## src/rtl/gesture_pkg.sv

```systemverilog
// rtl/gesture_pkg.sv - shared constants, motion vector type and streamer state encoding
package gesture_pkg;

    localparam int VW       = 6;                    // vector component width, two's complement
    localparam int WIN      = 16;                   // vectors per window, power of 2
    localparam int NUM_GEST = 26;                   // library gestures
    localparam int AW       = 9;                    // library address width
    localparam int SW       = $clog2(WIN);          // slot index width
    localparam int GW       = 5;                    // gesture index width
    localparam int CW       = $clog2(WIN + 1);      // fill count width, holds WIN itself

    typedef struct packed {
        logic signed [VW-1:0] x;
        logic signed [VW-1:0] y;
    } mv_t;

    typedef enum logic [1:0] {
        FILL  = 2'd0,
        IDLE  = 2'd1,
        ADDR  = 2'd2,
        DRAIN = 2'd3
    } mws_state_t;

endpackage

```

## src/rtl/mv_history_ram.sv

```systemverilog
// rtl/mv_history_ram.sv - WIN-deep circular motion vector store with oldest-first registered read
//
// Ports:
//   i_clk, i_rst_n   clock, asynchronous active-low reset (write pointer only)
//   i_clear          synchronous pointer reset
//   i_we, i_wdata    write one packed {x, y} vector at the write pointer, pointer advances
//   i_rd_slot        relative slot, 0 = oldest entry
//   o_rd_data        registered read data, valid the cycle after i_rd_slot
module mv_history_ram
    import gesture_pkg::*;
(
    input  logic            i_clk,
    input  logic            i_rst_n,
    input  logic            i_clear,
    input  logic            i_we,
    input  logic [2*VW-1:0] i_wdata,
    input  logic [SW-1:0]   i_rd_slot,
    output logic [2*VW-1:0] o_rd_data
);

    logic [2*VW-1:0] mem_q [WIN];
    logic [2*VW-1:0] rd_data_q;
    logic [SW-1:0]   wr_ptr_q;
    logic [SW-1:0]   rd_idx;

    // The write pointer points at the oldest entry once the store is full,
    // so slot 0 maps onto it; the sum wraps mod WIN by width.
    assign rd_idx = wr_ptr_q + i_rd_slot;

    always_ff @(posedge i_clk or negedge i_rst_n) begin
        if (!i_rst_n) begin
            wr_ptr_q <= '0;
        end else if (i_clear) begin
            wr_ptr_q <= '0;
        end else if (i_we) begin
            wr_ptr_q <= wr_ptr_q + 1'b1;
        end
    end

    // Contents need no reset: every slot is written before the first stream.
    always_ff @(posedge i_clk) begin
        if (i_we && !i_clear) begin
            mem_q[wr_ptr_q] <= i_wdata;
        end
        rd_data_q <= mem_q[rd_idx];
    end

    assign o_rd_data = rd_data_q;

endmodule

```

## src/rtl/motion_window_streamer.sv

```systemverilog
// rtl/motion_window_streamer.sv - streams the motion history window against every library gesture
//
// Ports:
//   i_clk, i_rst_n            clock, asynchronous active-low reset
//   i_mv_valid, i_mv_x/y      per-frame motion vector pulse
//   i_clear                   synchronous flush of history and stream
//   i_dst_ready               consumer idle, gates stream launch
//   o_lib_en, o_lib_addr      library ROM read (addr = gest*WIN + slot)
//   i_lib_x/y                 ROM data, one cycle after o_lib_en
//   o_valid, o_first, o_last  beat framing
//   o_gest, o_slot            beat tags, slot 0 = oldest vector
//   o_vec_x/y, o_lib_x/y      aligned history / library pair
//   o_full, o_overrun         history full, pending vector overwritten pulse
module motion_window_streamer
    import gesture_pkg::*;
(
    input  logic          i_clk,
    input  logic          i_rst_n,
    input  logic          i_mv_valid,
    input  logic [VW-1:0] i_mv_x,
    input  logic [VW-1:0] i_mv_y,
    input  logic          i_clear,
    input  logic          i_dst_ready,
    output logic          o_lib_en,
    output logic [AW-1:0] o_lib_addr,
    input  logic [VW-1:0] i_lib_x,
    input  logic [VW-1:0] i_lib_y,
    output logic          o_valid,
    output logic          o_first,
    output logic          o_last,
    output logic [GW-1:0] o_gest,
    output logic [SW-1:0] o_slot,
    output logic [VW-1:0] o_vec_x,
    output logic [VW-1:0] o_vec_y,
    output logic [VW-1:0] o_lib_x,
    output logic [VW-1:0] o_lib_y,
    output logic          o_full,
    output logic          o_overrun
);

    mws_state_t    state_q, state_d;
    logic [CW-1:0] count_q, count_d;
    logic          arm_q, arm_d;
    logic          pend_v_q, pend_v_d;
    mv_t           pend_q, pend_d;
    logic [GW-1:0] gest_q, gest_d;
    logic [SW-1:0] slot_q, slot_d;
    logic          drain_q, drain_d;
    logic          overrun_q, overrun_d;

    // Stage 1: tags of the address issued last cycle, lined up with ROM data.
    logic          v1_q, first1_q, last1_q;
    logic [GW-1:0] gest1_q;
    logic [SW-1:0] slot1_q;

    // Stage 2: registered beat outputs.
    logic          valid_q, first_q, last_q;
    logic [GW-1:0] out_gest_q;
    logic [SW-1:0] out_slot_q;
    mv_t           vec_q, lib_q;

    logic          we;
    mv_t           wdata;
    mv_t           mv_in;
    logic [2*VW-1:0] hist_rd;
    logic          in_addr, addr_first, addr_last, slot_end;

    assign mv_in      = {i_mv_x, i_mv_y};
    assign in_addr    = (state_q == ADDR);
    assign slot_end   = (slot_q == SW'(WIN - 1));
    assign addr_first = in_addr && (gest_q == '0) && (slot_q == '0);
    assign addr_last  = in_addr && (gest_q == GW'(NUM_GEST - 1)) && slot_end;

    mv_history_ram u_hist (
        .i_clk     (i_clk),
        .i_rst_n   (i_rst_n),
        .i_clear   (i_clear),
        .i_we      (we),
        .i_wdata   (wdata),
        .i_rd_slot (slot_q),
        .o_rd_data (hist_rd)
    );

    always_comb begin
        state_d   = state_q;
        count_d   = count_q;
        arm_d     = arm_q;
        pend_v_d  = pend_v_q;
        pend_d    = pend_q;
        gest_d    = gest_q;
        slot_d    = slot_q;
        drain_d   = drain_q;
        overrun_d = 1'b0;
        we        = 1'b0;
        wdata     = mv_in;

        if (i_clear) begin
            state_d  = FILL;
            count_d  = '0;
            arm_d    = 1'b0;
            pend_v_d = 1'b0;
            gest_d   = '0;
            slot_d   = '0;
            drain_d  = 1'b0;
        end else begin
            case (state_q)
                FILL: begin
                    if (i_mv_valid) begin
                        we      = 1'b1;
                        count_d = count_q + 1'b1;
                        if (count_q == CW'(WIN - 1)) begin
                            state_d = IDLE;
                            arm_d   = 1'b1;
                        end
                    end
                end
                IDLE: begin
                    if (i_mv_valid) begin
                        we    = 1'b1;
                        arm_d = 1'b1;
                    end
                    if (arm_q && i_dst_ready) begin
                        state_d = ADDR;
                        gest_d  = '0;
                        slot_d  = '0;
                        // A vector written on this edge is already in the launched window.
                        arm_d   = 1'b0;
                    end
                end
                ADDR: begin
                    if (i_mv_valid) begin
                        pend_d    = mv_in;
                        pend_v_d  = 1'b1;
                        overrun_d = pend_v_q;
                    end
                    slot_d = slot_q + 1'b1;
                    if (slot_end) begin
                        gest_d = gest_q + 1'b1;
                        if (gest_q == GW'(NUM_GEST - 1)) begin
                            gest_d  = '0;
                            state_d = DRAIN;
                            drain_d = 1'b0;
                        end
                    end
                end
                default: begin // DRAIN
                    if (!drain_q) begin
                        drain_d = 1'b1;
                        if (i_mv_valid) begin
                            pend_d    = mv_in;
                            pend_v_d  = 1'b1;
                            overrun_d = pend_v_q;
                        end
                    end else begin
                        // Commit on IDLE entry; a vector arriving now supersedes the pending one.
                        state_d  = IDLE;
                        drain_d  = 1'b0;
                        pend_v_d = 1'b0;
                        if (i_mv_valid || pend_v_q) begin
                            we        = 1'b1;
                            wdata     = i_mv_valid ? mv_in : pend_q;
                            arm_d     = 1'b1;
                            overrun_d = i_mv_valid && pend_v_q;
                        end
                    end
                end
            endcase
        end
    end

    always_ff @(posedge i_clk or negedge i_rst_n) begin
        if (!i_rst_n) begin
            state_q    <= FILL;
            count_q    <= '0;
            arm_q      <= 1'b0;
            pend_v_q   <= 1'b0;
            pend_q     <= '0;
            gest_q     <= '0;
            slot_q     <= '0;
            drain_q    <= 1'b0;
            overrun_q  <= 1'b0;
            v1_q       <= 1'b0;
            first1_q   <= 1'b0;
            last1_q    <= 1'b0;
            gest1_q    <= '0;
            slot1_q    <= '0;
            valid_q    <= 1'b0;
            first_q    <= 1'b0;
            last_q     <= 1'b0;
            out_gest_q <= '0;
            out_slot_q <= '0;
            vec_q      <= '0;
            lib_q      <= '0;
        end else begin
            state_q   <= state_d;
            count_q   <= count_d;
            arm_q     <= arm_d;
            pend_v_q  <= pend_v_d;
            pend_q    <= pend_d;
            gest_q    <= gest_d;
            slot_q    <= slot_d;
            drain_q   <= drain_d;
            overrun_q <= overrun_d;
            gest1_q   <= gest_q;
            slot1_q   <= slot_q;
            if (i_clear) begin
                v1_q     <= 1'b0;
                first1_q <= 1'b0;
                last1_q  <= 1'b0;
                valid_q  <= 1'b0;
                first_q  <= 1'b0;
                last_q   <= 1'b0;
            end else begin
                v1_q     <= in_addr;
                first1_q <= addr_first;
                last1_q  <= addr_last;
                valid_q  <= v1_q;
                first_q  <= first1_q;
                last_q   <= last1_q;
                if (v1_q) begin
                    out_gest_q <= gest1_q;
                    out_slot_q <= slot1_q;
                    vec_q      <= mv_t'(hist_rd);
                    lib_q      <= {i_lib_x, i_lib_y};
                end
            end
        end
    end

    assign o_lib_en   = in_addr;
    assign o_lib_addr = {gest_q, slot_q};
    assign o_valid    = valid_q;
    assign o_first    = first_q;
    assign o_last     = last_q;
    assign o_gest     = out_gest_q;
    assign o_slot     = out_slot_q;
    assign o_vec_x    = vec_q.x;
    assign o_vec_y    = vec_q.y;
    assign o_lib_x    = lib_q.x;
    assign o_lib_y    = lib_q.y;
    assign o_full     = (count_q == CW'(WIN));
    assign o_overrun  = overrun_q;

endmodule

```

## config.mk

```make
export PLATFORM = ihp-sg13g2
export DESIGN_NAME = motion_window_streamer
export DESIGN_NICKNAME = d
export VERILOG_FILES = /design/src/rtl/gesture_pkg.sv /design/src/rtl/mv_history_ram.sv /design/src/rtl/motion_window_streamer.sv
export SDC_FILE = /design/constraint.sdc
export NUM_CORES = 1
export LEC_CHECK = 0
export BUFFER_PORTS_ARGS = -buffer_cell sg13g2_buf_2
export CAP_MARGIN = 20
export CORE_MARGIN = 20
export CORE_UTILIZATION = 25
export DETAILED_ROUTE_END_ITERATION = 10
export PLACE_DENSITY = 0.39
export SYNTH_ARGS = -nofsm -noshare
export SYNTH_HDL_FRONTEND = slang
export SYNTH_SLANG_ARGS = --single-unit
```

## constraint.sdc

```tcl
create_clock -name i_clk -period 1.76 [get_ports i_clk]
set_clock_uncertainty 0.15 [all_clocks]
set_input_delay 0.176 -clock i_clk [delete_from_list [all_inputs] [get_ports i_clk]]
set_output_delay 0.176 -clock i_clk [all_outputs]
set_load 0.02 [all_outputs]
```

# ---- After elaboration in Yosys (flattened, before gate mapping)
# Memory sizes are Yosys's and may differ from the RTL's. A register that Yosys moved wholly into a read port is not among the register bits.
# Index checks and enable logic that the tools add are counted.
dict set report totals {
  ff_bits 84
  mem_bits_rw 192
  in_bits 29
  wordCells 140
  memories 1
}
# memory depth width read_ports rd_ports_with_merged_regs wr line_no
set memory_table {}
lappend memory_table {u_hist.mem_q 16 12 1 1 1 mv_history_ram.sv:21} ;# logic [2*VW-1:0] mem_q [WIN];
dict set report classes {
  add_sub_neg 5
  n_eq_ne 15
  mux 63
  n_bitwise 2
  n_reduce_logical 29
}
# op count
set op_table {}
lappend op_table {{$mux 12} 6}
lappend op_table {{$mux 5} 7}
lappend op_table {{$mux 1} 30}
lappend op_table {{$pmux 12 s2} 1}
lappend op_table {{$mux 4} 4}
lappend op_table {{$mux 2} 7}
lappend op_table {{$reduce_and 6->1} 2}
lappend op_table {{$add 5x1->5 const B} 2}
lappend op_table {{$eq 5x5->1 const B} 2}
lappend op_table {{$pmux 5 s2} 1}
lappend op_table {{$ne 3x3->1 const B} 3}
lappend op_table {{$reduce_and 3->1} 3}
lappend op_table {{$add 4x1->4 const B} 2}
lappend op_table {{$pmux 1 s2} 4}
lappend op_table {{$pmux 4 s2} 1}
lappend op_table {{$reduce_bool 4->1} 2}
lappend op_table {{$logic_and 1x1->1} 7}
lappend op_table {{$ne 3x2->1 const B} 2}
lappend op_table {{$pmux 2 s3} 1}
lappend op_table {{$reduce_and 2->1} 3}
lappend op_table {{$reduce_bool 2->1} 3}
lappend op_table {{$eq 5x4->1 const B} 1}
lappend op_table {{$logic_not 5->1} 1}
lappend op_table {{$reduce_bool 5->1} 1}
lappend op_table {{other kinds (16)} 18}

# ---- Logic depth before layout (Yosys ltp)
dict set report depth {
  ltp_word 8
  ltp_mapped 11
  ltp_nobuf 7
}

# ---- Cells and area by module
# Synthesis repeated with hierarchy kept, for this count alone.
dict set report unflattened {
  hier_cells 826
  area_unflattened_um2 23269.6
}
# module n_inst cells_each area_per_inst_um2 seq_area_each_um2
set by_module_without_submodules {}
lappend by_module_without_submodules {mv_history_ram 1 569 17131.5 10189.7}
lappend by_module_without_submodules {motion_window_streamer 1 257 6138.1 3919.1}

# ---- Worst setup path after synthesis
# Ideal clock, no wire load.
dict set report synth_path {
  path_kind {reg2reg}
  start {register slot_q[1]}
  end {register u_hist.rd_data_q[10] (netlist: u_hist.o_rd_data[10]) (read register of u_hist.mem_q)}
  setup_ns 0.122
  arrival_time_ns 1.189
  t_required_ns 1.488
  setup_slack_ns 0.299
  path_stages_with_launch 9
  n_path_buf 2
  cell_sequence {dfrbpq_1 buf_8 a22oi_1 nor2_2 a21o_1 o21ai_1 xnor2_1 buf_2 mux2_1}
}
dict set report synth_via {
  elab_chain_len 1
}
# item line_no
set synth_rtl {}
lappend synth_rtl {{from (decl)} motion_window_streamer.sv:47} ;# logic [SW-1:0] slot_q, slot_d;
lappend synth_rtl {{from (signal assigned)} motion_window_streamer.sv:201} ;# slot_q <= slot_d;
lappend synth_rtl {{$add 4x4->4} mv_history_ram.sv:28} ;# assign rd_idx = wr_ptr_q + i_rd_slot;
lappend synth_rtl {{to (decl)} mv_history_ram.sv:22} ;# logic [2*VW-1:0] rd_data_q;
# No other way between the ends.
# A chain may end at the register's enable or synchronous reset.

# ---- Worst setup path after layout
dict set report layout_path {
  start {input i_mv_valid}
  end {memory u_hist.mem_q[15][11] (netlist bit)}
}
dict set report layout_via {
  elab_chain_len 8
  elab_cells_between_ends 14
}
# item line_no
set layout_rtl {}
lappend layout_rtl {{from (decl)} motion_window_streamer.sv:19} ;# input logic i_mv_valid,
lappend layout_rtl {{$logic_or 1x1->1} motion_window_streamer.sv:159} ;# if (i_mv_valid || pend_v_q) begin
lappend layout_rtl {{$mux 1} motion_window_streamer.sv:159}
lappend layout_rtl {{$mux 1} motion_window_streamer.sv:147} ;# if (!drain_q) begin
lappend layout_rtl {{$pmux 1 s2} motion_window_streamer.sv:106} ;# case (state_q)
lappend layout_rtl {{$mux 1} motion_window_streamer.sv:97} ;# if (i_clear) begin
lappend layout_rtl {{$logic_and 1x1->1} mv_history_ram.sv:42} ;# if (i_we && !i_clear) begin
lappend layout_rtl {{$mux 1} mv_history_ram.sv:42}
lappend layout_rtl {{$mux 1 (implied by the code)} mv_history_ram.sv:43} ;# mem_q[wr_ptr_q] <= i_wdata;
lappend layout_rtl {{to (decl)} mv_history_ram.sv:21}
# Several ways; a longest one is shown, not always the timed one.

==> results.sh <==
export IMPL_grt_overflow=0
export IMPL_drv_fanout=0
export IMPL_std_cell_rows=85
export IMPL_rsz0062_at_grt="yes"
export IMPL_final_cell_mix="dfrbpq_1, o21ai_1, nand2_1"
export IMPL_grt_pass1_wl_mm=84.48
export IMPL_synth_seq_cells=288
export IMPL_reg2reg_slack_ns=0.12
export IMPL_setup_violations_final=0
export IMPL_core_region_area_um2=105200
export IMPL_hold_class="primary input to asynchronous set/reset pin"
export IMPL_cts_buffer_depth=3
export IMPL_final_cells=1865
export IMPL_end_kind="register"
export IMPL_setup_ws_ns=0.07542
export IMPL_dr_pass1_iters=6
export IMPL_vias_per_cell=5.869
export IMPL_worstPathCellList="dlygate4sd3_1, buf_2, inv_1, a221oi_1, buf_4, and3_2, nand3_1, buf_8, buf_1, o21ai_1"
export IMPL_dp_cells=1780
export IMPL_arrival_ns=1.69
export IMPL_cts_made_buffers=45
export IMPL_r2r_start="slot_q[1]$_DFFE_PN0P_"
export IMPL_crit_fanout=8
export IMPL_antennaDiodeCount=0
export IMPL_synthDistinctLibCells=34
export IMPL_routedWlPerCell_um=30.33
export IMPL_slew_violations=0
export IMPL_ir_drop_uv=10010
export IMPL_design_portCount=77
export IMPL_regArea_um2=14110
export IMPL_layout_min_cycle_time_ns=1.685
export IMPL_die_area_um2=135200
export IMPL_syn_avg_cell_area_um2=19.38
export IMPL_dieHeight_um=367.7
export IMPL_drc=0
export IMPL_fillers=6868
export IMPL_htree_levels=3
export IMPL_r2r_cells=9
export IMPL_power_density_nw_per_um2=511.4
export IMPL_place_ws_ns=0.05735
export IMPL_cts_root_buf="buf_16"
export IMPL_fmax_mhz=593.6
export IMPL_hold_violations=0
export IMPL_cts_tree="built"
export IMPL_synth_main_ff_cell="dfrbpq_1"
export IMPL_netlist_instances=1385
export IMPL_timing_rr_end="u_hist.o_rd_data[9]$_DFF_P_"
export IMPL_startpoint_type="primary input"
export IMPL_n_tap_cell=0
export IMPL_cp_slowest_stage_delay_ns=0.35
export IMPL_layout_commonest_cell="dfrbpq_1"
export IMPL_clkSinkCount=288
export IMPL_antenna_found_initial=0
export IMPL_die_w_um=367.7
export IMPL_ant_nets=0
export IMPL_grt_total_usage=0.05440
export IMPL_critPathTopFamily="buffers and inverters"
export IMPL_cts_clk_slew_worst_paths_ns=0.03
export IMPL_multi_input_area_um2=11040
export IMPL_status="finished, final reports clean"
export IMPL_start_util=0.2552
export IMPL_slew_headroom=0.8858
export IMPL_first_global_vias=11400
export IMPL_crit_buf_inv=6
export IMPL_ys_seq_area_frac=0.5257
export IMPL_drive_above_1_share=0.1491
export IMPL_numPortBuffers=76
export IMPL_tightest_slew_ns=0.2863
export IMPL_nets=1892
export IMPL_max_cap_violations=0
export IMPL_vias=10950
export IMPL_first_iter_violations=375
export IMPL_worstPathRequired_ns=1.76
export IMPL_dp_hpwl_mm=43.44
export IMPL_yosys_warnings=1
export IMPL_grt_max_degree=9
export IMPL_gp_congestion=0.5079
export IMPL_crit_slowest_cell="dlygate4sd3_1"
export IMPL_wirelength_mm=56.57
export IMPL_area_delta_synth_final_pct=22.40
export IMPL_fin_crit_sh=0.9572
export IMPL_finalCoreUtilization=0.3123
export IMPL_synth_area_um2=26840
export IMPL_path_class="primary input to register"
export IMPL_clk_latency_ns=0.28
export IMPL_p_leak_nw=4712
-- sequential cells by signal, summed over array words and instances, names as in the netlist, 2 cells and up --
signal            cells
u_hist.o_rd_data     12
gest_q                5
u_hist.wr_ptr_q       4
o_gest                5
pend_q               12
count_q               5
gest1_q               5
o_lib_y               6
o_lib_x               6
slot_q                4
slot1_q               4
o_vec_y               6
o_vec_x               6
u_hist.mem_q        192
state_q               2
o_slot                4
-- kinds of logic after synthesis --
| group | count (synthesis) | synth area share |
|---|---|---|
| other | 1 | 0.0002704 |
| XOR/XNOR | 18 | 0.009735 |
| buffers and inverters | 135 | 0.06274 |
| AND/OR/NAND/NOR | 463 | 0.1414 |
| AO/OA/AOI/OAI | 338 | 0.1196 |
| flip-flops | 288 | 0.5257 |
| multiplexers | 142 | 0.1406 |
-- routing by layer --
layer / share of wire / wire (um) / up-vias / global-route usage
Metal1: - / - / 5910 / -
Metal2: 0.54 / 30360 / 4945 / 0.1307
Metal3: 0.45 / 25640 / 90 / 0.09065
Metal4: 0.010 / 572 / 0 / 0
Metal5: 0 / 0 / - / 0
-- area by class of cell --
type                    count  share of cell area
clock buffers              49             0.06766
flip-flops and latches    288              0.4295
multi-input cells         961              0.3361
inverters                   9            0.001546
repair buffers            354              0.1202
tie cells                 204             0.04507
-- synthesized netlist by cell type, types with 7 or more instances --
master    number  area, um2
buf_2         32      290.3
xor2_1         9      130.6
nand2b_1      85      771.1
dfrbpq_1     288      14110
nor2b_1       20      181.4
nand2_2       15      163.3
nand3_1       34      308.4
a21oi_1        8      72.58
buf_8         24      566.1
nor2_1        23      166.9
xnor2_1        9      130.6
inv_1          8      43.55
o21ai_1      277       2513
a22oi_1       39      423.1
mux2_1        82       1488
and2_1         9      81.65
nand2_1      248       1800
mux4_1        60       2286
nor3_1         7      63.50
buf_4         37      537.1
buf_1         33      239.5
a21oi_2       12      174.2
-- report_power, final --
| part | switching (mW) | internal (mW) |
|---|---|---|
| combinational | 0.586 | 0.661 |
| sequential | 0.139 | 9.28 |
| clock | 2.08 | 4.05 |
-- metrics by stage --
step	area [um2]	total power, mW	hold slack [ns]	TNS (ns)
6_report	32850	16.80	0.04375	0
5_1_grt	32850	17.32	0.02366	-0.009425
4_1_cts	32760	16.94	0.01413	0
3_5_place_dp	30090	10.72	0.1021	0
3_3_place_gp	30090	10.71	0.1017	0
2_1_floorplan	28310	10.30	0.09636	0
-- worst max-delay path by stage --
stage / end / cells after the start / slack [ns] / from
3_5_place_dp: u_hist.mem_q[15][11]$_DFFE_PP_ / 8 / 0.06 / drain_q$_DFFE_PN0P_
6_report: u_hist.mem_q[15][11]$_DFFE_PP_ / 10 / 0.08 / i_mv_valid
5_1_grt: u_hist.o_rd_data[8]$_DFF_P_ / 9 / -0.004 / u_hist.wr_ptr_q[1]$_DFFE_PN0P_
4_1_cts: u_hist.mem_q[15][4]$_DFFE_PP_ / 10 / 0.03 / i_mv_valid
3_3_place_gp: u_hist.mem_q[15][11]$_DFFE_PP_ / 9 / 0.08 / i_mv_valid
2_1_floorplan: u_hist.o_rd_data[10]$_DFF_P_ / 8 / 0.30 / slot_q[1]$_DFFE_PN0P_
-- what timing repair did --
action                                  CTS  global route
resized for setup                         0             7
hold endpoints to repair                 28             0
hold buffers                             27             0
endpoints found under the setup margin    0            64
setup buffers                             0             9
No activity file was read; power rests on OpenSTA's default activity.
